This design was run with a modified .lib file in place of the original IHP SG13G2 PDK's. Gate delays, capacitances and power were changed (see the excerpt below), so these are not the results of the original IHP SG13G2. The PDK's .lef, .gds and wire RC files are unchanged.

**config.mk**
```make
export PLATFORM = ihp-sg13g2
export DESIGN_NAME = inst_queue
export DESIGN_NICKNAME = d
export VERILOG_FILES = /design/src/rtl/c16_pkg.sv /design/src/rtl/iq_storage.sv /design/src/rtl/inst_queue.sv
export SDC_FILE = /design/constraint.sdc
export NUM_CORES = 1
export LEC_CHECK = 0
export ABC_CLOCK_PERIOD_IN_PS = 1230
export BUFFER_PORTS_ARGS = -buffer_cell sg13g2_buf_2
export CELL_PAD_IN_SITES_DETAIL_PLACEMENT = 0
export CELL_PAD_IN_SITES_GLOBAL_PLACEMENT = 2
export CORE_MARGIN = 17
export CORE_UTILIZATION = 40
export CTS_CLUSTER_SIZE = 8
export DETAILED_ROUTE_END_ITERATION = 8
export LIB_FILES = /design/modified/sg13g2_stdcell_typ_1p20V_25C.lib
export PLACE_DENSITY_LB_ADDON = 0.15
export SLEW_MARGIN = 15
export SYNTH_ARGS = -nofsm -noshare
export SYNTH_HDL_FRONTEND = slang
export SYNTH_SLANG_ARGS = --single-unit
```
**constraint.sdc**
```tcl
create_clock -name clk -period 1.23 [get_ports clk]
set_clock_uncertainty 0.05 [all_clocks]
set_input_delay 0.123 -clock clk [delete_from_list [all_inputs] [get_ports clk]]
set_output_delay 0.123 -clock clk [all_outputs]
set_load 0.005 [all_outputs]
```
**src/rtl/c16_pkg.sv**
```systemverilog
// Shared definitions for the c16 core front end: instruction width, NOP encoding,
// decoder consume-count type and fetch stall margin.
package c16_pkg;

  localparam int unsigned INST_W = 16;

  // Driven on an instruction slot whose valid is low.
  localparam logic [INST_W-1:0] NOP_INST = 16'h0000;

  // Free-entry threshold below which fetch is throttled.
  localparam int unsigned STALL_MARGIN = 4;

  typedef logic [1:0] consume_t;

endpackage

```
**src/rtl/iq_storage.sv**
```systemverilog
// Instruction queue storage: DEPTH x INST_W register array with two write ports
// (wptr, wptr+1) and two asynchronous read ports (rptr, rptr+1).
module iq_storage #(
  parameter int unsigned DEPTH  = 8,
  parameter int unsigned INST_W = 16
) (
  input  logic                     clk_i,
  input  logic [$clog2(DEPTH)-1:0] wptr_i,
  input  logic                     we0_i,
  input  logic [INST_W-1:0]        wdata0_i,
  input  logic                     we1_i,
  input  logic [INST_W-1:0]        wdata1_i,
  input  logic [$clog2(DEPTH)-1:0] rptr_i,
  output logic [INST_W-1:0]        rdata0_o,
  output logic [INST_W-1:0]        rdata1_o
);

  localparam int unsigned PW = $clog2(DEPTH);

  logic [INST_W-1:0] mem_q [DEPTH];
  logic [INST_W-1:0] mem_d [DEPTH];

  always_comb begin
    mem_d = mem_q;
    if (we0_i) mem_d[wptr_i] = wdata0_i;
    if (we1_i) mem_d[wptr_i + PW'(1)] = wdata1_i;
  end

  // Contents are qualified by the occupancy count, so no reset is needed.
  always_ff @(posedge clk_i) begin
    mem_q <= mem_d;
  end

  assign rdata0_o = mem_q[rptr_i];
  assign rdata1_o = mem_q[rptr_i + PW'(1)];

endmodule

```
**src/rtl/inst_queue.sv**
```systemverilog
// Fetch-to-decode instruction queue: 32-bit pushes of two instructions, 0..2 pops per cycle.
// Optional INST_QUEUE_BYPASS_EN forwards incoming halves to empty output slots combinationally.
module inst_queue #(
  parameter int unsigned DEPTH  = 8,
  parameter int unsigned INST_W = 16
) (
  input  logic                   clk,
  input  logic                   rst,
  input  logic [2*INST_W-1:0]    mem_word,
  input  logic                   mem_valid,
  input  logic                   flush,
  input  logic                   flush_odd,
  input  logic [1:0]             num_consumed,
  output logic [INST_W-1:0]      first_inst,
  output logic                   first_valid,
  output logic [INST_W-1:0]      second_inst,
  output logic                   second_valid,
  output logic                   mem_stall,
  output logic [$clog2(DEPTH):0] count,
  output logic                   overflow
);

  import c16_pkg::*;

  localparam int unsigned PW = $clog2(DEPTH);
  localparam int unsigned CW = PW + 1;
  localparam logic [CW-1:0] FullCnt  = CW'(DEPTH);
  localparam logic [CW-1:0] StallCnt = CW'(STALL_MARGIN);

  logic [PW-1:0]     head_q, head_d, tail_q, tail_d;
  logic [CW-1:0]     count_q, count_d;
  logic              skip_q, skip_d;
  logic              overflow_q, overflow_d;

  consume_t          nc;
  logic [CW-1:0]     free, n_need, avail, eff, eff_buf, n_fwd, n_wr;
  logic              push_req, push_ok, byp;
  logic              we0, we1;
  logic [INST_W-1:0] lo, hi, wd0, rd0, rd1, slot0, slot1;

  assign lo = mem_word[INST_W-1:0];
  assign hi = mem_word[2*INST_W-1:INST_W];

  always_comb begin
    nc       = (num_consumed == 2'd3) ? 2'd2 : num_consumed;
    free     = FullCnt - count_q;
    push_req = mem_valid & ~flush;
    n_need   = skip_q ? CW'(1) : CW'(2);
    push_ok  = push_req && (free >= n_need);
`ifdef INST_QUEUE_BYPASS_EN
    byp      = push_ok && (count_q < CW'(2));
`else
    byp      = 1'b0;
`endif
    // Instructions visible to the decoder this cycle, buffered plus forwarded.
    avail    = count_q + (byp ? n_need : '0);
    eff      = (CW'(nc) < avail) ? CW'(nc) : avail;
    eff_buf  = (eff < count_q) ? eff : count_q;
    n_fwd    = eff - eff_buf;
    n_wr     = push_ok ? (n_need - n_fwd) : '0;
    we0      = (n_wr != '0);
    we1      = (n_wr == CW'(2));
    // A single written half is always the high one (skip or low half forwarded).
    wd0      = (n_wr == CW'(1)) ? hi : lo;

    head_d     = head_q + PW'(eff_buf);
    tail_d     = tail_q + PW'(n_wr);
    count_d    = count_q - eff_buf + n_wr;
    skip_d     = push_ok ? 1'b0 : skip_q;
    overflow_d = overflow_q | (push_req & ~push_ok);
    if (flush) begin
      head_d  = '0;
      tail_d  = '0;
      count_d = '0;
      skip_d  = flush_odd;
    end
  end

  always_ff @(posedge clk or posedge rst) begin
    if (rst) begin
      head_q     <= '0;
      tail_q     <= '0;
      count_q    <= '0;
      skip_q     <= 1'b0;
      overflow_q <= 1'b0;
    end else begin
      head_q     <= head_d;
      tail_q     <= tail_d;
      count_q    <= count_d;
      skip_q     <= skip_d;
      overflow_q <= overflow_d;
    end
  end

  iq_storage #(
    .DEPTH  (DEPTH),
    .INST_W (INST_W)
  ) u_storage (
    .clk_i    (clk),
    .wptr_i   (tail_q),
    .we0_i    (we0),
    .wdata0_i (wd0),
    .we1_i    (we1),
    .wdata1_i (hi),
    .rptr_i   (head_q),
    .rdata0_o (rd0),
    .rdata1_o (rd1)
  );

`ifdef INST_QUEUE_BYPASS_EN
  logic [INST_W-1:0] h0;
  assign h0 = skip_q ? hi : lo;

  always_comb begin
    slot0 = (count_q >= CW'(1)) ? rd0 : h0;
    slot1 = (count_q >= CW'(2)) ? rd1 : ((count_q == CW'(1)) ? h0 : hi);
  end
`else
  assign slot0 = rd0;
  assign slot1 = rd1;
`endif

  assign first_valid  = (avail >= CW'(1));
  assign second_valid = (avail >= CW'(2));
  assign first_inst   = first_valid ? slot0 : INST_W'(NOP_INST);
  assign second_inst  = second_valid ? slot1 : INST_W'(NOP_INST);
  assign mem_stall    = ((FullCnt - count_q) < StallCnt);
  assign count        = count_q;
  assign overflow     = overflow_q;

endmodule

```
**ihp-sg13g2_excerpts/config.mk**
```make
# From ihp-sg13g2/config.mk (excerpt)
# The design's config.mk overrides what is set with ?=.
export DONT_USE_CELLS += \
sg13g2_lgcp_1 \
sg13g2_sighold \
sg13g2_slgcp_1 \
sg13g2_dfrbp_2
export MIN_ROUTING_LAYER    ?= Metal2
export MAX_ROUTING_LAYER    ?= Metal5
```
**ihp-sg13g2_excerpts/tech.lef**
```lef
# From ihp-sg13g2/lef/sg13g2_tech.lef (excerpt)
LAYER Metal1
  TYPE ROUTING ;
  DIRECTION HORIZONTAL ;
  PITCH 0.42 ;
  WIDTH 0.16 ;
END Metal1
LAYER Metal2
  TYPE ROUTING ;
  DIRECTION VERTICAL ;
  PITCH 0.48 ;
  WIDTH 0.20 ;
END Metal2
LAYER Metal3
  TYPE ROUTING ;
  DIRECTION HORIZONTAL ;
  PITCH 0.42 ;
  WIDTH 0.20 ;
END Metal3
LAYER Metal4
  TYPE ROUTING ;
  DIRECTION VERTICAL ;
  PITCH 0.48 ;
  WIDTH 0.20 ;
END Metal4
LAYER Metal5
  TYPE ROUTING ;
  DIRECTION HORIZONTAL ;
  PITCH 0.42 ;
  WIDTH 0.20 ;
END Metal5
# From ihp-sg13g2/lef/sg13g2_stdcell.lef (excerpt)
SITE CoreSite
  CLASS CORE ;
  SIZE 0.48 BY 3.78 ;
END CoreSite
```
**ihp-sg13g2_excerpts/setRC.tcl**
```tcl
# From ihp-sg13g2/setRC.tcl (excerpt)
# kohm/um and pF/um, for estimates until the routed wires are extracted.
set_layer_rc -layer Metal2 -resistance 2.53519E-03 -capacitance 1.69121E-04
set_layer_rc -layer Metal3 -resistance 1.54329E-03 -capacitance 1.82832E-04
set_layer_rc -layer Metal4 -resistance 6.31424E-04 -capacitance 1.66454E-04
set_layer_rc -layer Metal5 -resistance 6.84051E-04 -capacitance 8.57431E-05
set_wire_rc -signal -resistance 2.07259E-03 -capacitance 1.73072E-04
set_wire_rc -clock -resistance 2.48603E-03 -capacitance 1.44812E-04
```
**ihp-sg13g2_excerpts/modified/cells.lib**
```liberty
/* modified .lib: these are not the original PDK's values */
/* An excerpt, not the whole library; the values are the modified ones that the flow read. Cells:
   for some kinds of gate, the type with the most instances after synthesis of run 1. Some cells of
   the worst setup path after synthesis of run 1 are included. Some of that path's arcs have their
   delay table, with only the index points near the path's slews and loads. Where several tables fit
   an arc's edges, the slowest sets its delay; tables that set no delay on this path are left out.
   Further tables are examples, with their first few index points only. Everything else is left out.
   */
/* /design/modified/sg13g2_stdcell_typ_1p20V_25C.lib (modified) */
library (sg13g2_stdcell_typ_1p20V_25C) {
  delay_model : table_lookup;
  capacitive_load_unit (1,pf);
  leakage_power_unit : "1pW";
  time_unit : "1ns";
  voltage_unit : "1V";
  input_threshold_pct_fall : 50;
  input_threshold_pct_rise : 50;
  nom_voltage : 1.2;
  output_threshold_pct_fall : 50;
  output_threshold_pct_rise : 50;
  slew_lower_threshold_pct_fall : 20;
  slew_lower_threshold_pct_rise : 20;
  slew_upper_threshold_pct_fall : 80;
  slew_upper_threshold_pct_rise : 80;
  power_lut_template (POWER_7x7ds1) {
    variable_1 : input_transition_time;
    variable_2 : total_output_net_capacitance;
  }
  lu_table_template (TIMING_DELAY_7x7ds1) {
    variable_1 : input_net_transition;
    variable_2 : total_output_net_capacitance;
  }
  power_lut_template (passive_POWER_7x1ds1) {
    variable_1 : input_transition_time;
  }
  cell (sg13g2_a221oi_1) {
    area : 14.5152;
    pin (Y) {
      direction : "output";
      function : "!((A1*A2)+(B1*B2)+C1)";
      max_capacitance : 0.3;
      timing () {
        related_pin : "B1";
        timing_sense : negative_unate;
        timing_type : combinational;
        when : "(A1 * !A2 * B2 * !C1)";
        cell_rise (TIMING_DELAY_7x7ds1) {
          index_1 ("0.0186, 0.0966");
          index_2 ("0.001, 0.0234");
          values ( \
            "0.0744398, 0.231061", \
            "0.0952419, 0.254241" \
          );
        }
      }
    }
    pin (A1) {
      direction : "input";
      capacitance : 0.00246224;
    }
    pin (A2) {
      direction : "input";
      capacitance : 0.00249205;
    }
    pin (B1) {
      direction : "input";
      capacitance : 0.00242736;
    }
    pin (B2) {
      direction : "input";
      capacitance : 0.00250709;
    }
    pin (C1) {
      direction : "input";
      capacitance : 0.0023704;
    }
  }
  cell (sg13g2_a22oi_1) {
    area : 10.8486;
    cell_leakage_power : 72.2098;
    pin (Y) {
      direction : "output";
      function : "!((A1*A2)+(B1*B2))";
      max_capacitance : 0.3;
    }
    pin (A1) {
      direction : "input";
      capacitance : 0.002576;
    }
    pin (A2) {
      direction : "input";
      capacitance : 0.00256942;
    }
    pin (B1) {
      direction : "input";
      capacitance : 0.00252143;
    }
    pin (B2) {
      direction : "input";
      capacitance : 0.00250277;
    }
  }
  cell (sg13g2_and2_1) {
    area : 9.072;
    cell_leakage_power : 105.96;
    pin (X) {
      direction : "output";
      function : "(A*B)";
      max_capacitance : 0.3;
      timing () {
        related_pin : "A";
        timing_sense : positive_unate;
        timing_type : combinational;
        cell_rise (TIMING_DELAY_7x7ds1) {
          index_1 ("0.0186, 0.0966");
          index_2 ("0.001, 0.0234, 0.039");
          values ( \
            "0.0397785, 0.0810492, 0.107271", \
            "0.0590923, 0.100947, 0.127123" \
          );
        }
      }
    }
    pin (A) {
      direction : "input";
      capacitance : 0.00233916;
    }
    pin (B) {
      direction : "input";
      capacitance : 0.00233323;
    }
  }
  cell (sg13g2_buf_1) {
    area : 7.2576;
    cell_leakage_power : 97.079;
    pin (X) {
      direction : "output";
      function : "A";
      max_capacitance : 0.3;
    }
    pin (A) {
      direction : "input";
      capacitance : 0.00278397;
    }
  }
  cell (sg13g2_buf_4) {
    area : 14.5152;
    pin (X) {
      direction : "output";
      function : "A";
      max_capacitance : 1.2;
      timing () {
        related_pin : "A";
        timing_sense : positive_unate;
        timing_type : combinational;
        cell_rise (TIMING_DELAY_7x7ds1) {
          index_1 ("0.0186, 0.0966, 0.174");
          index_2 ("0.001, 0.0936, 0.156");
          values ( \
            "0.0389745, 0.0805596, 0.104772", \
            "0.0619091, 0.104145, 0.128231", \
            "0.078138, 0.121734, 0.145727" \
          );
        }
      }
    }
    pin (A) {
      direction : "input";
      capacitance : 0.00455364;
    }
  }
  cell (sg13g2_dfrbpq_1) {
    area : 48.9888;
    cell_leakage_power : 239.943;
    pin (Q) {
      direction : "output";
      function : "IQ";
      max_capacitance : 0.3;
      timing () {
        related_pin : "CLK";
        timing_sense : non_unate;
        timing_type : rising_edge;
        cell_fall (TIMING_DELAY_7x7ds1) {
          index_1 ("0.0186, 0.0966, 0.174");
          index_2 ("0.001, 0.0234");
          values ( \
            "0.114171, 0.154747", \
            "0.142002, 0.182671", \
            "0.160711, 0.201359" \
          );
        }
      }
    }
    pin (CLK) {
      direction : "input";
      capacitance : 0.00279738;
      internal_power () {
        rise_power (passive_POWER_7x1ds1) {
          index_1 ("0.0186, 0.0966");
          values ( \
            "0.0148027, 0.0142851" \
          );
        }
      }
    }
    pin (D) {
      direction : "input";
      capacitance : 0.00143382;
    }
    pin (RESET_B) {
      direction : "input";
      capacitance : 0.00513753;
    }
    ff (IQ,IQN) {
      clear : "RESET_B'";
      clocked_on : "CLK";
      next_state : "D";
    }
  }
  cell (sg13g2_inv_1) {
    area : 5.4432;
    cell_leakage_power : 65.5233;
    pin (Y) {
      direction : "output";
      function : "!(A)";
      max_capacitance : 0.3;
      timing () {
        related_pin : "A";
        timing_sense : negative_unate;
        timing_type : combinational;
        cell_rise (TIMING_DELAY_7x7ds1) {
          index_1 ("0.0186, 0.0966");
          index_2 ("0.001, 0.0234");
          values ( \
            "0.0193308, 0.0798031", \
            "0.0374434, 0.119736" \
          );
        }
      }
    }
    pin (A) {
      direction : "input";
      capacitance : 0.0031542;
    }
  }
  cell (sg13g2_mux4_1) {
    area : 38.1024;
    cell_leakage_power : 469.625;
    pin (X) {
      direction : "output";
      function : "(A0*(!S0*!S1))+(A1*(S0*!S1))+(A2*(!S0*S1))+(A3*(S0*S1))";
      max_capacitance : 0.3;
      timing () {
        related_pin : "A0";
        timing_sense : positive_unate;
        timing_type : combinational;
        cell_rise (TIMING_DELAY_7x7ds1) {
          index_1 ("0.0186, 0.0966");
          index_2 ("0.001, 0.0234, 0.039");
          values ( \
            "0.0866206, 0.13682, 0.165149", \
            "0.107381, 0.157666, 0.186006" \
          );
        }
      }
      internal_power () {
        related_pin : "S1";
        rise_power (POWER_7x7ds1) {
          index_1 ("0.0186, 0.0966, 0.174");
          index_2 ("0.001, 0.0234");
          values ( \
            "0.00609791, 0.00634325", \
            "0.00633849, 0.00663566", \
            "0.00656149, 0.00678625" \
          );
        }
      }
    }
    pin (A0) {
      direction : "input";
      capacitance : 0.00308846;
    }
    pin (A1) {
      direction : "input";
      capacitance : 0.00306331;
    }
    pin (A2) {
      direction : "input";
      capacitance : 0.00308697;
    }
    pin (A3) {
      direction : "input";
      capacitance : 0.00315552;
    }
    pin (S0) {
      direction : "input";
      capacitance : 0.00915615;
    }
    pin (S1) {
      direction : "input";
      capacitance : 0.00557004;
    }
  }
  cell (sg13g2_nand2_1) {
    area : 7.2576;
    cell_leakage_power : 82.8705;
    pin (Y) {
      direction : "output";
      function : "!(A*B)";
      max_capacitance : 0.3;
      internal_power () {
        related_pin : "B";
        rise_power (POWER_7x7ds1) {
          index_1 ("0.0186, 0.0966");
          index_2 ("0.001, 0.0234, 0.039");
          values ( \
            "0.00295395, 0.00317737, 0.00314", \
            "0.00272294, 0.00297123, 0.0029791" \
          );
        }
      }
    }
    pin (A) {
      direction : "input";
      capacitance : 0.00242418;
    }
    pin (B) {
      direction : "input";
      capacitance : 0.00250162;
    }
  }
  cell (sg13g2_nand3_1) {
    area : 9.072;
    pin (Y) {
      direction : "output";
      function : "!(A*B*C)";
      max_capacitance : 0.3;
      timing () {
        related_pin : "C";
        timing_sense : negative_unate;
        timing_type : combinational;
        cell_fall (TIMING_DELAY_7x7ds1) {
          index_1 ("0.0186, 0.0966");
          index_2 ("0.001, 0.0234");
          values ( \
            "0.0411488, 0.138609", \
            "0.0596829, 0.161109" \
          );
        }
      }
    }
    pin (A) {
      direction : "input";
      capacitance : 0.00241901;
    }
    pin (B) {
      direction : "input";
      capacitance : 0.00252797;
    }
    pin (C) {
      direction : "input";
      capacitance : 0.0025025;
    }
  }
  cell (sg13g2_nor2b_1) {
    area : 9.072;
    cell_leakage_power : 74.2471;
    pin (Y) {
      direction : "output";
      function : "!(A+!B_N)";
      max_capacitance : 0.3;
      timing () {
        related_pin : "A";
        timing_sense : negative_unate;
        timing_type : combinational;
        cell_rise (TIMING_DELAY_7x7ds1) {
          index_1 ("0.0186, 0.0966");
          index_2 ("0.001, 0.0234");
          values ( \
            "0.0187207, 0.0890866", \
            "0.0308747, 0.107781" \
          );
        }
      }
    }
    pin (A) {
      direction : "input";
      capacitance : 0.00304042;
    }
    pin (B_N) {
      direction : "input";
      capacitance : 0.00235657;
    }
  }
  cell (sg13g2_o21ai_1) {
    area : 9.072;
    cell_leakage_power : 91.1808;
    pin (Y) {
      direction : "output";
      function : "!((A1+A2)*B1)";
      max_capacitance : 0.3;
      timing () {
        related_pin : "A1";
        timing_sense : negative_unate;
        timing_type : combinational;
        cell_rise (TIMING_DELAY_7x7ds1) {
          index_1 ("0.0186, 0.0966");
          index_2 ("0.001, 0.0234, 0.039");
          values ( \
            "0.0588205, 0.196792, 0.291266", \
            "0.0839065, 0.225308, 0.320031" \
          );
        }
      }
    }
    pin (A1) {
      direction : "input";
      capacitance : 0.00323669;
    }
    pin (A2) {
      direction : "input";
      capacitance : 0.00320698;
    }
    pin (B1) {
      direction : "input";
      capacitance : 0.00308124;
    }
  }
  cell (sg13g2_or2_2) {
    area : 10.8864;
    pin (X) {
      direction : "output";
      function : "(A+B)";
      max_capacitance : 0.6;
      timing () {
        related_pin : "A";
        timing_sense : positive_unate;
        timing_type : combinational;
        cell_fall (TIMING_DELAY_7x7ds1) {
          index_1 ("0.0186, 0.0966, 0.174");
          index_2 ("0.001, 0.0468");
          values ( \
            "0.106101, 0.175136", \
            "0.133078, 0.202572", \
            "0.153922, 0.224366" \
          );
        }
      }
    }
    pin (A) {
      direction : "input";
      capacitance : 0.00267714;
    }
    pin (B) {
      direction : "input";
      capacitance : 0.00248916;
    }
  }
  cell (sg13g2_or4_1) {
    area : 14.5152;
    cell_leakage_power : 71.9832;
    pin (X) {
      direction : "output";
      function : "(A+B+C+D)";
      max_capacitance : 0.3;
    }
    pin (A) {
      direction : "input";
      capacitance : 0.00282076;
    }
    pin (B) {
      direction : "input";
      capacitance : 0.00272189;
    }
    pin (C) {
      direction : "input";
      capacitance : 0.00268619;
    }
    pin (D) {
      direction : "input";
      capacitance : 0.0025967;
    }
  }
  cell (sg13g2_tiehi) {
    area : 7.2576;
    cell_leakage_power : 32.517;
    pin (L_HI) {
      direction : "output";
      function : "1";
    }
  }
  cell (sg13g2_xnor2_1) {
    area : 14.5152;
    cell_leakage_power : 171.395;
    pin (Y) {
      direction : "output";
      function : "!(A^B)";
      max_capacitance : 0.3;
      timing () {
        related_pin : "A";
        timing_sense : non_unate;
        timing_type : combinational;
        cell_rise (TIMING_DELAY_7x7ds1) {
          index_1 ("0.0186, 0.0966");
          index_2 ("0.001, 0.0234");
          values ( \
            "0.0543961, 0.186415", \
            "0.0819378, 0.218583" \
          );
        }
      }
    }
    pin (A) {
      direction : "input";
      capacitance : 0.00590288;
    }
    pin (B) {
      direction : "input";
      capacitance : 0.00534273;
    }
  }
}
```
The following results are with the modified .lib, not the original.
The excerpt's cells in the synthesized netlist of run 1
{"lib_cell": "nand2_1", "n": 199, "area_um2": 1444.3}
{"lib_cell": "dfrbpq_1", "n": 140, "area_um2": 6858.4}
{"lib_cell": "a22oi_1", "n": 110, "area_um2": 1193.3}
{"lib_cell": "mux4_1", "n": 64, "area_um2": 2438.6}
{"lib_cell": "buf_1", "n": 53, "area_um2": 384.7}
{"lib_cell": "inv_1", "n": 46, "area_um2": 250.4}
{"lib_cell": "o21ai_1", "n": 31, "area_um2": 281.2}
{"lib_cell": "nor2b_1", "n": 26, "area_um2": 235.9}
{"lib_cell": "a221oi_1", "n": 12, "area_um2": 174.2}
{"lib_cell": "buf_4", "n": 10, "area_um2": 145.2}
{"lib_cell": "xnor2_1", "n": 7, "area_um2": 101.6}
{"lib_cell": "and2_1", "n": 5, "area_um2": 45.4}
{"lib_cell": "nand3_1", "n": 2, "area_um2": 18.1}
{"lib_cell": "or4_1", "n": 1, "area_um2": 14.5}
{"lib_cell": "or2_2", "n": 1, "area_um2": 10.9}
{"lib_cell": "tiehi", "n": 1, "area_um2": 7.3}
{"lib_cell": "other types (22)", "n": 238, "area_um2": 2558.3}
{"lib_cell": "all cells", "n": 946, "area_um2": 16162.1}

Slew, load and delay along the worst setup path after synthesis of run 1
OpenSTA, ideal clock, no wires.
{"block": "synth_path_start", "path_kind": "register to register", "launch_clock_arrival_ns": 0.0000}
{"lib_cell": "dfrbpq_1", "pins": "CLK -> Q", "edges": "rise -> fall", "input_transition_ns": 0.0000, "fanout": 2, "output_load_pF": 0.0154, "arc_delay_ns": 0.1335}
{"lib_cell": "buf_8", "pins": "A -> X", "edges": "fall -> fall", "input_transition_ns": 0.0412, "fanout": 9, "output_load_pF": 0.0239, "arc_delay_ns": 0.0450}
{"lib_cell": "or2_2", "pins": "A -> X", "edges": "fall -> fall", "input_transition_ns": 0.0139, "fanout": 3, "output_load_pF": 0.0086, "arc_delay_ns": 0.1159}
{"lib_cell": "o21ai_1", "pins": "A1 -> Y", "edges": "fall -> rise", "input_transition_ns": 0.0364, "fanout": 1, "output_load_pF": 0.0048, "arc_delay_ns": 0.0877}
{"lib_cell": "buf_4", "pins": "A -> X", "edges": "rise -> rise", "input_transition_ns": 0.0752, "fanout": 10, "output_load_pF": 0.0489, "arc_delay_ns": 0.0773}
{"lib_cell": "a21oi_2", "pins": "B1 -> Y", "edges": "rise -> fall", "input_transition_ns": 0.0363, "fanout": 1, "output_load_pF": 0.0024, "arc_delay_ns": 0.0205}
{"lib_cell": "a221oi_1", "pins": "B1 -> Y", "edges": "fall -> rise", "input_transition_ns": 0.0245, "fanout": 1, "output_load_pF": 0.0033, "arc_delay_ns": 0.0919}
{"lib_cell": "buf_2", "pins": "A -> X", "edges": "rise -> rise", "input_transition_ns": 0.0866, "fanout": 5, "output_load_pF": 0.0121, "arc_delay_ns": 0.0582}
{"lib_cell": "or4_1", "pins": "C -> X", "edges": "rise -> rise", "input_transition_ns": 0.0215, "fanout": 1, "output_load_pF": 0.0026, "arc_delay_ns": 0.0611}
{"lib_cell": "nand3_1", "pins": "C -> Y", "edges": "rise -> fall", "input_transition_ns": 0.0218, "fanout": 1, "output_load_pF": 0.0014, "arc_delay_ns": 0.0438}
{"block": "synth_path_end", "t_arrival_ns": 0.7353, "required_time_ns": 1.0909, "setup_slack_ns": 0.3556}

The following results are with the modified .lib, not the original.
==> results.ini, run 1 <==
[outcome]
status = finished with violations
violations = max-fanout violations

[worst_setup_path]
cpPeakStageDelay_ns = 0.19
worstSetupPathType = flop to flop
timing.rr.start = count[3]
path_cells = buf_1 > nor2b_1 > a21oi_1 > nand2_1 > buf_1 > mux2_1 > a22oi_1 > nand2_1
cpMaxStageDelayCell = mux2_1
startpoint_type = flop
startpoint = count[3]
critPathMaxFanout = 8
cp_data_arrival_time_ns = 1.20
cp-end-kind = flop
required_ns = 1.29

[power_and_ir_drop]
pwr_density_cell_nw_per_um2 = 1110
total_power_mw = 21.7
p_leak_nw = 801
ir_drop_uv = 51500

[floorplan]
dieArea_sq_um = 55200
die_w_um = 235
fp.coreArea_sq_um = 39400
start_util_pct = 41.0
io_pins = 79
rows = 52
n_tap_cell = 0
die_y_um = 235

[synth]
syn-cell-area_sq_um = 16200
ys_top_cells_by_area = dfrbpq_1 (42%), mux4_1 (15%), nand2_1 (8.9%), a22oi_1 (7.4%), a21oi_1 (2.5%)
synth_warnings = 1
ys_ff_latch = 140
yosysTopAreaCellShare_pct = 42.4
synth_cell_types = 38
synth_comb_area_leader = simple AND/OR/NAND/NOR gates
synthSimpleGateAreaFrac_pct = 19.4
yosysTopAreaCell = dfrbpq_1
synthMuxAreaShare_pct = 16.9
synth_compound_area_share_pct = 13.2
synth-xor-area-share_pct = 0.808
synth.avg_cell_area_sq_um = 17.1
synthFlopType = dfrbpq_1
syn_inst = 946
seq_area_frac_synth_pct = 42.4

[finish]
layout-drive-gt1-share_pct = 17.1
fin_area_sq_um = 19600
num-nets-final = 1272
final_util_pct = 49.7
areaGrowthSynthToFinish_pct = 21.2
fin_cells = 1243
diodes = 0

[sta]
drv_fanout = 1
finalCriticalPeriod_ns = 1.13
post-route-period-util_pct = 92.2
drv_slew = 0
rsz0062_at_grt = false
hold_viol_final = 0
fmax_ghz = 0.882
fin_setup_tns_ns = 0
setup_viol = 0
max-slew-margin-rel_pct = 89.5
holdWs_ns = 0.0318
fin_ws_ns = 0.0959
worst_pin_slew_ns = 0.263

[place]
portBuffers = 78
dpl.cell_count = 1181
post-dp-hpwl_um = 31200
place.gp.congestion = 0.474
placed_cell_area_sq_um = 18000
dp_slack_ns = 0.105

[drt]
first_iter_violations = 382
drc_errors = 0
num_vias = 7747
route.metal4.wl_um = 837
ant_nets = 0
wl_metal2_um = 20900
wl_metal3_um = 20500
wirelength_um = 42300
dr.pass1.iters = 5
wire_per_inst_um = 34.0
viasPerCell = 6.23

[clock_network]
cts.sinks = 140
clockBufferDepth = 3
numCtsBuffers = 49
tritoncts = built
htreeDepth = 5
clk_latency_ns = 0.20
cts_root_buf = buf_8
path_clk_slew_ns = 0.01

[flow_run]
max-cap-violations = 0

[grt]
antenna_found_initial = 0
grt_max_degree = 17
grt_overflow = 0
track_usage_pct = 10.2
grt_pass1_vias = 8153
grt_pass1_wl_um = 62800

[hold_path]
min_from = mem_word[29]
hold_class = input pin to flop

-- path summary, 6_finish.rpt --
| path | end | slack (ns) | depth (start not counted) |
|---|---|---|---|
| min | u_storage.mem_q[125] | 0.03 | 3 |
| max in group asynchronous | tail_q[0] | 0.85 | 3 |
| min in group asynchronous | head_q[2] | 0.17 | 2 |
| min reg2reg | overflow | 0.15 | 1 |
| max | u_storage.mem_q[102] | 0.1 | 8 |
| max reg2reg | u_storage.mem_q[102] | 0.1 | 8 |
-- timing repair --
| item | CTS | global route |
|---|---|---|
| gates resized for setup | 1 | 4 |
| cloned | 0 | 0 |
| endpoints found under the setup margin | 11 | 19 |
| setup buffers | 0 | 0 |
| endpoints found under the hold margin | 1 | 0 |
| hold buffers | 1 | 0 |
-- critical path: cells and delay by family (launching register included) --
kind | cells | cell delay [ns]
buf+inv | 2 | 0.25
compound gates | 2 | 0.22
mux | 1 | 0.19
simple gates | 3 | 0.18
flops | 1 | 0.14
-- registers in the layout (all words and copies together) (netlist names) --
signal	cells
u_storage.mem_q	128
skip_q	1
head_q	3
tail_q	3
count	4
overflow	1
-- cells in the mapped netlist, types with 7 or more instances --
| cell type | count |
|---|---|
| a21oi_1 | 44 |
| a221oi_1 | 12 |
| a22oi_1 | 110 |
| buf_1 | 53 |
| buf_2 | 35 |
| buf_4 | 10 |
| dfrbpq_1 | 140 |
| inv_1 | 46 |
| mux2_1 | 16 |
| mux4_1 | 64 |
| nand2_1 | 199 |
| nand2_2 | 20 |
| nand2b_1 | 35 |
| nor2_1 | 25 |
| nor2_2 | 8 |
| nor2b_1 | 26 |
| nor3_1 | 15 |
| nor3_2 | 7 |
| o21ai_1 | 31 |
| xnor2_1 | 7 |
-- power breakdown --
part | total [mW] | internal, mW | switching, mW
sequential | 10.8 | 10.2 | 0.603
combinational | 4.88 | 2.72 | 2.16
clock | 6.10 | 4.19 | 1.90
total | 21.7 | 17.1 | 4.67
-- routing by layer --
metal / track usage (%) / share of wire [%] / vias up
Metal5: 0 / 0.071 / -
Metal4: 0.0629 / 2.0 / 4
Metal2: 23.1 / 49 / 3635
Metal1: - / - / 3987
Metal3: 17.9 / 49 / 121
-- placed cells by master, fill, tap and decap left out, types with 37 or more instances in the layout --
cell type,instances
nand2_1,199
dfrbpq_1,137
tiehi,128
a22oi_1,110
buf_1,110
buf_2,104
mux4_1,64
inv_1,46
a21oi_1,44
buf_8,37
-- logic make-up after synthesis --
group	after synthesis
multiplexers	80
buffers and inverters	148
AND/OR/NAND/NOR	365
AO/OA/AOI/OAI	203
other	1
XOR/XNOR	9
flip-flops	140
-- cell type report --
| class | instances | area, sq um |
|---|---|---|
| tie | 128 | 929 |
| multi-input combinational | 657 | 8140 |
| inverter | 47 | 258 |
| sequential | 140 | 6860 |
| clock buffer | 61 | 1590 |
| fill | 2338 | 19900 |
| timing repair buffer | 210 | 1810 |
Note: power is estimated with default switching activity, not from simulation.
==> run 2: changes to the inputs <==
--- a/config.mk
+++ b/config.mk
@@ -18,4 +18,5 @@
 export SLEW_MARGIN = 15
 export SYNTH_ARGS = -nofsm -noshare
 export SYNTH_HDL_FRONTEND = slang
+export SYNTH_HIERARCHICAL = 1
 export SYNTH_SLANG_ARGS = --single-unit
The following results are with the modified .lib, not the original.
==> results.ini, run 2 <==
[outcome]
status = finished with violations
violations = max-fanout violations

[floorplan]
start_util_pct = 40.8
fp.coreArea_sq_um = 42200
io_pins = 79
die_y_um = 242
dieArea_sq_um = 58300
die_w_um = 242
rows = 54
n_tap_cell = 0

[hold_path]
hold_class = input pin to flop
hold_depth = 3

[sta]
finalCriticalPeriod_ns = 1.13
fin_setup_tns_ns = 0
max-slew-margin-rel_pct = 91.4
fmax_ghz = 0.887
rsz0062_at_grt = false
drv_fanout = 1
drv_slew = 0
fin_ws_ns = 0.103
holdWs_ns = 0.0462
post-route-period-util_pct = 91.6
worst_pin_slew_ns = 0.216
setup_viol = 0
hold_viol_final = 0

[clock_network]
numCtsBuffers = 49
htreeDepth = 5
cts.sinks = 140
tritoncts = built
clk_latency_ns = 0.20
clockBufferDepth = 3
path_clk_slew_ns = 0.01
cts_root_buf = buf_8

[synth]
ys_top_cells_by_area = dfrbpq_1 (40%), mux2_1 (35%), mux4_1 (7.1%), and2_1 (2.0%), buf_1 (1.9%)
yosysTopAreaCellShare_pct = 39.8
yosysTopAreaCell = dfrbpq_1
ys_ff_latch = 140
synth_most_common_cell = mux2_1
synth.avg_cell_area_sq_um = 21.0
syn_inst = 822
seq_area_frac_synth_pct = 39.8
synth_warnings = 4
synthFlopType = dfrbpq_1
synth_cell_types = 34
syn-cell-area_sq_um = 17200
netlist_top_cells_count = mux2_1 (337), dfrbpq_1 (140), buf_1 (44)

[power_and_ir_drop]
p_int_mw = 19.5
pwr_density_cell_nw_per_um2 = 1250
swShare_pct = 23.4
comb_power_share_pct = 29.8
p_clk_share_pct = 23.8
p_leak_nw = 903
ir_drop_uv = 23700
power.switching_mw = 5.97
p_seq_share_pct = 46.4

[drt]
dr.pass1.iters = 4
route.metal4.wl_um = 734
wl_metal3_um = 18100
wirelength_um = 37700
wire_per_inst_um = 33.8
first_iter_violations = 327
wl_metal2_um = 18700
num_vias = 6672
viasPerCell = 5.99
ant_nets = 0
drc_errors = 0

[worst_setup_path]
critPathMaxFanout = 8
startpoint_type = flop
crit_buf_inv = 4
cpPeakStageDelay_ns = 0.15
cpMaxStageDelayCell = buf_1
r2r_cells = 10
path_cells = buf_2 > buf_1 > buf_2 > mux4_1 > mux2_1 > and2_1 > buf_2
path_delay_family = buffers and inverters
worstSetupPathType = flop to output pin
path_common_cell = buf_2
required_ns = 1.06
cp.depth = 7
cp-end-kind = output pin
cp_data_arrival_time_ns = 0.95

[grt]
antenna_found_initial = 0
grt_pass1_wl_um = 55800
grt_max_degree = 17
track_usage_pct = 8.64
grt_overflow = 0
grt_pass1_vias = 7419

[finish]
layout-drive-gt1-share_pct = 16.3
regMostFlops = u_storage/mem_q
largest_register_ffs = 128
layout_commonest_cell = mux2_1
areaGrowthSynthToFinish_pct = 18.7
layout_common_cells = mux2_1 (337), dfrbpq_1 (139), tiehi (128)
nFillCells = 2417
fin_area_sq_um = 20400
num-nets-final = 1143
fin_cells = 1114
diodes = 0

[place]
post-dp-hpwl_um = 28600
dpl.cell_count = 1048
place.gp.congestion = 0.481
portBuffers = 78
placed_cell_area_sq_um = 18800
dp_slack_ns = 0.0907

[flow_run]
max-cap-violations = 0

-- run 2: changes by cell type after synthesis, sizes merged, moves of 24 or more --
| cell | change |
|---|---|
| inv | -26 |
| nand2 | -200 |
| a22oi | -98 |
| mux2 | +322 |
| nand2b | -24 |
| and2 | +33 |
| mux4 | -32 |
| a21oi | -28 |
-- run 2: per-layer routing --
metal | GRT usage, % | vias to the layer above | part of all wire, %
Metal1 | - | 3530 | -
Metal4 | 0 | 4 | 1.9
Metal2 | 19.7 | 3075 | 50
Metal3 | 15.2 | 63 | 48
Metal5 | 0 | - | 0.11
-- run 2: final timing paths --
check	start	to	slack (ns)
setup reg to reg	count[1]	u_storage/mem_q[86]	0.12
min in group asynchronous	rst	count[2]	0.12
hold reg to reg	u_storage/mem_q[43]	u_storage/mem_q[43]	0.16
hold / removal	mem_valid	overflow	0.05
setup / recovery	head_q[0]	first_inst[3]	0.10
max in group asynchronous	rst	head_q[1]	0.87
-- run 2: worst register-to-register path: cells and delay by family (launching register included) --
family	cells	stage delay [ns]
AND/OR/NAND/NOR	4	0.24
buffers and inverters	3	0.24
flip-flops	1	0.18
AO/OA/AOI/OAI	1	0.12
multiplexers	2	0.20
-- run 2: power groups by stage --
stage | registers (mW) | clock network, mW | logic, mW
after CTS | 11.9 | 6.12 | 7.73
after detailed placement | 11.9 | 0 | 7.67
final | 11.8 | 6.07 | 7.60
after global placement | 11.9 | 0 | 7.66
after global routing | 12.0 | 6.36 | 8.35
after floorplan | 11.6 | 0 | 5.51
-- run 2: metrics by stage --
step	total power, mW	util [%]
global placement	19.5	44.5
CTS	25.7	48.4
global route	26.7	48.4
floorplan	17.1	-
detailed placement	19.6	44.5
finish	25.5	48.4
-- run 2: layout make-up --
cell class | instances | area, sq um | share of cell area (%)
Tie cell | 128 | 929 | 4.54
Clock buffer | 61 | 1590 | 7.78
Timing Repair Buffer | 196 | 1710 | 8.39
Sequential cell | 140 | 6860 | 33.6
Multi-Input combinational cell | 568 | 9220 | 45.1
Inverter | 21 | 127 | 0.621
-- run 2: kinds of logic after synthesis --
logic type	Yosys count	share of synthesized area, %
muxes	370	42.7
AOI/OAI and AO/OA	58	3.28
xor gates and xnor gates	10	0.843
DFF	140	39.8
and+or+nand+nor	130	6.72
buffers and inverters	113	6.61
other	1	0.0421
-- run 2: what timing repair did --
action                                 CTS  global route
setup endpoints to repair                5            68
gates resized for setup                  1             5
endpoints found under the hold margin    3             0
pin swaps                                1             1
setup buffers                            1             2
hold buffers                             2             0
==> run 3: changes to the inputs <==
--- a/config.mk
+++ b/config.mk
@@ -5,12 +5,13 @@
 export SDC_FILE = /design/constraint.sdc
 export NUM_CORES = 1
 export LEC_CHECK = 0
+export ABC_AREA = 1
 export ABC_CLOCK_PERIOD_IN_PS = 1230
 export BUFFER_PORTS_ARGS = -buffer_cell sg13g2_buf_2
 export CELL_PAD_IN_SITES_DETAIL_PLACEMENT = 0
 export CELL_PAD_IN_SITES_GLOBAL_PLACEMENT = 2
 export CORE_MARGIN = 17
-export CORE_UTILIZATION = 40
+export CORE_UTILIZATION = 38
 export CTS_CLUSTER_SIZE = 8
 export DETAILED_ROUTE_END_ITERATION = 8
 export LIB_FILES = /design/modified/sg13g2_stdcell_typ_1p20V_25C.lib
The following results are with the modified .lib, not the original.
==> results.ini, run 3 <==
[power_and_ir_drop]
p_int_mw = 18.2
p_leak_nw = 1010
swShare_pct = 27.3
power.switching_mw = 6.82
comb_power_share_pct = 29.1
total_power_mw = 25.0
p_clk_share_pct = 24.6
p_seq_share_pct = 46.2
ir_drop_uv = 92600
pwr_density_cell_nw_per_um2 = 1110

[hold_path]
min_to = overflow
min_from = mem_valid
hold_depth = 3
hold_class = input pin to flop

[clock_network]
htreeDepth = 5
cts_root_buf = buf_8
path_clk_slew_ns = 0.01
numCtsBuffers = 49
cts.sinks = 140
clockBufferDepth = 3
tritoncts = built
clk_latency_ns = 0.20

[synth]
yosysTopAreaCellShare_pct = 36.2
yosysTopAreaCell = dfrbpq_1
synthFlopType = dfrbpq_1
syn_inst = 1612
ys_top_cells_by_area = dfrbpq_1 (36%), nand2_1 (21%), nor2_1 (10%), nor3_1 (9.5%), nor2b_1 (7.0%)
synth_most_common_cell = nand2_1
synth_warnings = 4
synth.avg_cell_area_sq_um = 11.7
seq_area_frac_synth_pct = 36.2
netlist_top_cells_count = nand2_1 (547), nor2_1 (270), nor3_1 (198)
ys_ff_latch = 140
syn-cell-area_sq_um = 18900
synth_cell_types = 28

[drt]
route.metal4.wl_um = 1740
dr.pass1.iters = 5
num_vias = 11000
wire_per_inst_um = 29.5
wirelength_um = 57500
viasPerCell = 5.67
wl_metal2_um = 26300
top_layer = Metal5
first_iter_violations = 610
ant_nets = 0
drc_errors = 0
wl_metal3_um = 29400

[floorplan]
rows = 58
die_w_um = 257
die_y_um = 257
fp.coreArea_sq_um = 48800
dieArea_sq_um = 66100
n_tap_cell = 0
start_util_pct = 38.8
io_pins = 79

[sta]
drv_slew = 0
hold_viol_final = 0
worst_pin_slew_ns = 0.268
finalCriticalPeriod_ns = 1.14
fin_setup_tns_ns = 0
rsz0062_at_grt = false
setup_viol = 0
max-slew-margin-rel_pct = 89.3
holdWs_ns = 0.0313
drv_fanout = 1
fmax_ghz = 0.878
post-route-period-util_pct = 92.6

[finish]
areaGrowthSynthToFinish_pct = 19.5
regArea_sq_um = 6860
layout_commonest_cell = nand2_1
multi_input_area_sq_um = 10800
layout_common_cells = nand2_1 (546), nor2_1 (269), nor3_1 (198)
nFillCells = 3186
num-nets-final = 1977
final_util_pct = 46.3
diodes = 0
largest_register_ffs = 128
regMostFlops = u_storage/mem_q
layout-drive-gt1-share_pct = 11.6

[worst_setup_path]
required_ns = 1.06
r2r_slack_ns = 0.14
startpoint_type = flop
critPathMaxFanout = 8
timing.rr.start = count[1]
cp_data_arrival_time_ns = 0.97
worstSetupPathType = flop to output pin
r2r-end = u_storage/mem_q[27]
startpoint = head_q[0]
cp-end-kind = output pin
r2r_cells = 10

[grt]
grt_pass1_vias = 11200
grt_overflow = 0
grt_max_degree = 17
track_usage_pct = 11.5
grt_pass1_wl_um = 84200
antenna_found_initial = 0

[place]
portBuffers = 78
place.gp.congestion = 0.511
post-dp-hpwl_um = 44700

[outcome]
status = finished with violations
violations = max-fanout violations

[flow_run]
max-cap-violations = 0

-- run 3: worst max path at each step --
stage                     slack, ns  cells past startpoint             endpoint
after floorplan                0.32                     10  u_storage/mem_q[28]
after global placement         0.14                      8        first_inst[0]
after detailed placement       0.13                     10  u_storage/mem_q[27]
after CTS                      0.01                     11       second_inst[1]
after global routing          0.006                     10      second_inst[15]
final                          0.09                     10      second_inst[15]
-- run 3: through the flow --
step	setup WS [ns]	std cells	instance area (sq um)
2_1_floorplan	0.321	1739	19800
3_3_place_gp	0.139	1879	20900
3_5_place_dp	0.130	1879	20900
4_1_cts	0.0135	1942	22500
5_1_grt	0.00568	1948	22600
6_report	0.0913	1948	22600
-- run 3: critical path: stages, from the launching register on --
cell      delay, ns
dfrbpq_1       0.16
buf_2          0.08
nand2_2        0.05
nor2_1         0.03
nor2_2         0.13
buf_4          0.10
buf_1          0.06
nor3_1         0.03
nor2_1         0.03
nor2b_1        0.05
buf_2          0.05
-- run 3: layout make-up --
cell class                      instances  share of cell area, %
Clock buffer                           61                   7.04
Inverter                               58                   1.50
Multi-Input combinational cell       1314                   47.8
Sequential cell                       140                   30.3
Tie cell                              128                   4.11
Timing Repair Buffer                  247                   9.27
-- run 3: kinds of logic after synthesis --
group           Yosys count  synth area share [%]
xor+xnor                  1                0.0767
compound gates           14                 0.748
mux                      16                  1.53
simple gates           1283                  54.7
flops                   140                  36.2
other cells               1                0.0384
buf+inv                 157                  6.68
-- run 3: power by group through the flow --
stage               clock network (mW)  logic (mW)  registers [mW]
floorplan                            0        4.58            11.2
global placement                     0        7.20            11.6
detailed placement                   0        7.22            11.6
CTS                               6.17        7.25            11.6
global route                      6.44        8.14            11.7
finish                            6.15        7.28            11.6
-- run 3: layer usage --
metal   vias to the layer above  GRT usage [%]
Metal2                     5061           24.6
Metal4                        8          0.131
Metal1                     5713              -
Metal5                        -              0
Metal3                      264           21.6
-- run 3: timing repair --
item                       in CTS  in global routing
hold endpoints to repair        4                  0
setup endpoints to repair      22                 28
hold buffers                    2                  0
pin swaps                       0                  0
resized for setup               4                  9
setup buffers                   0                  6
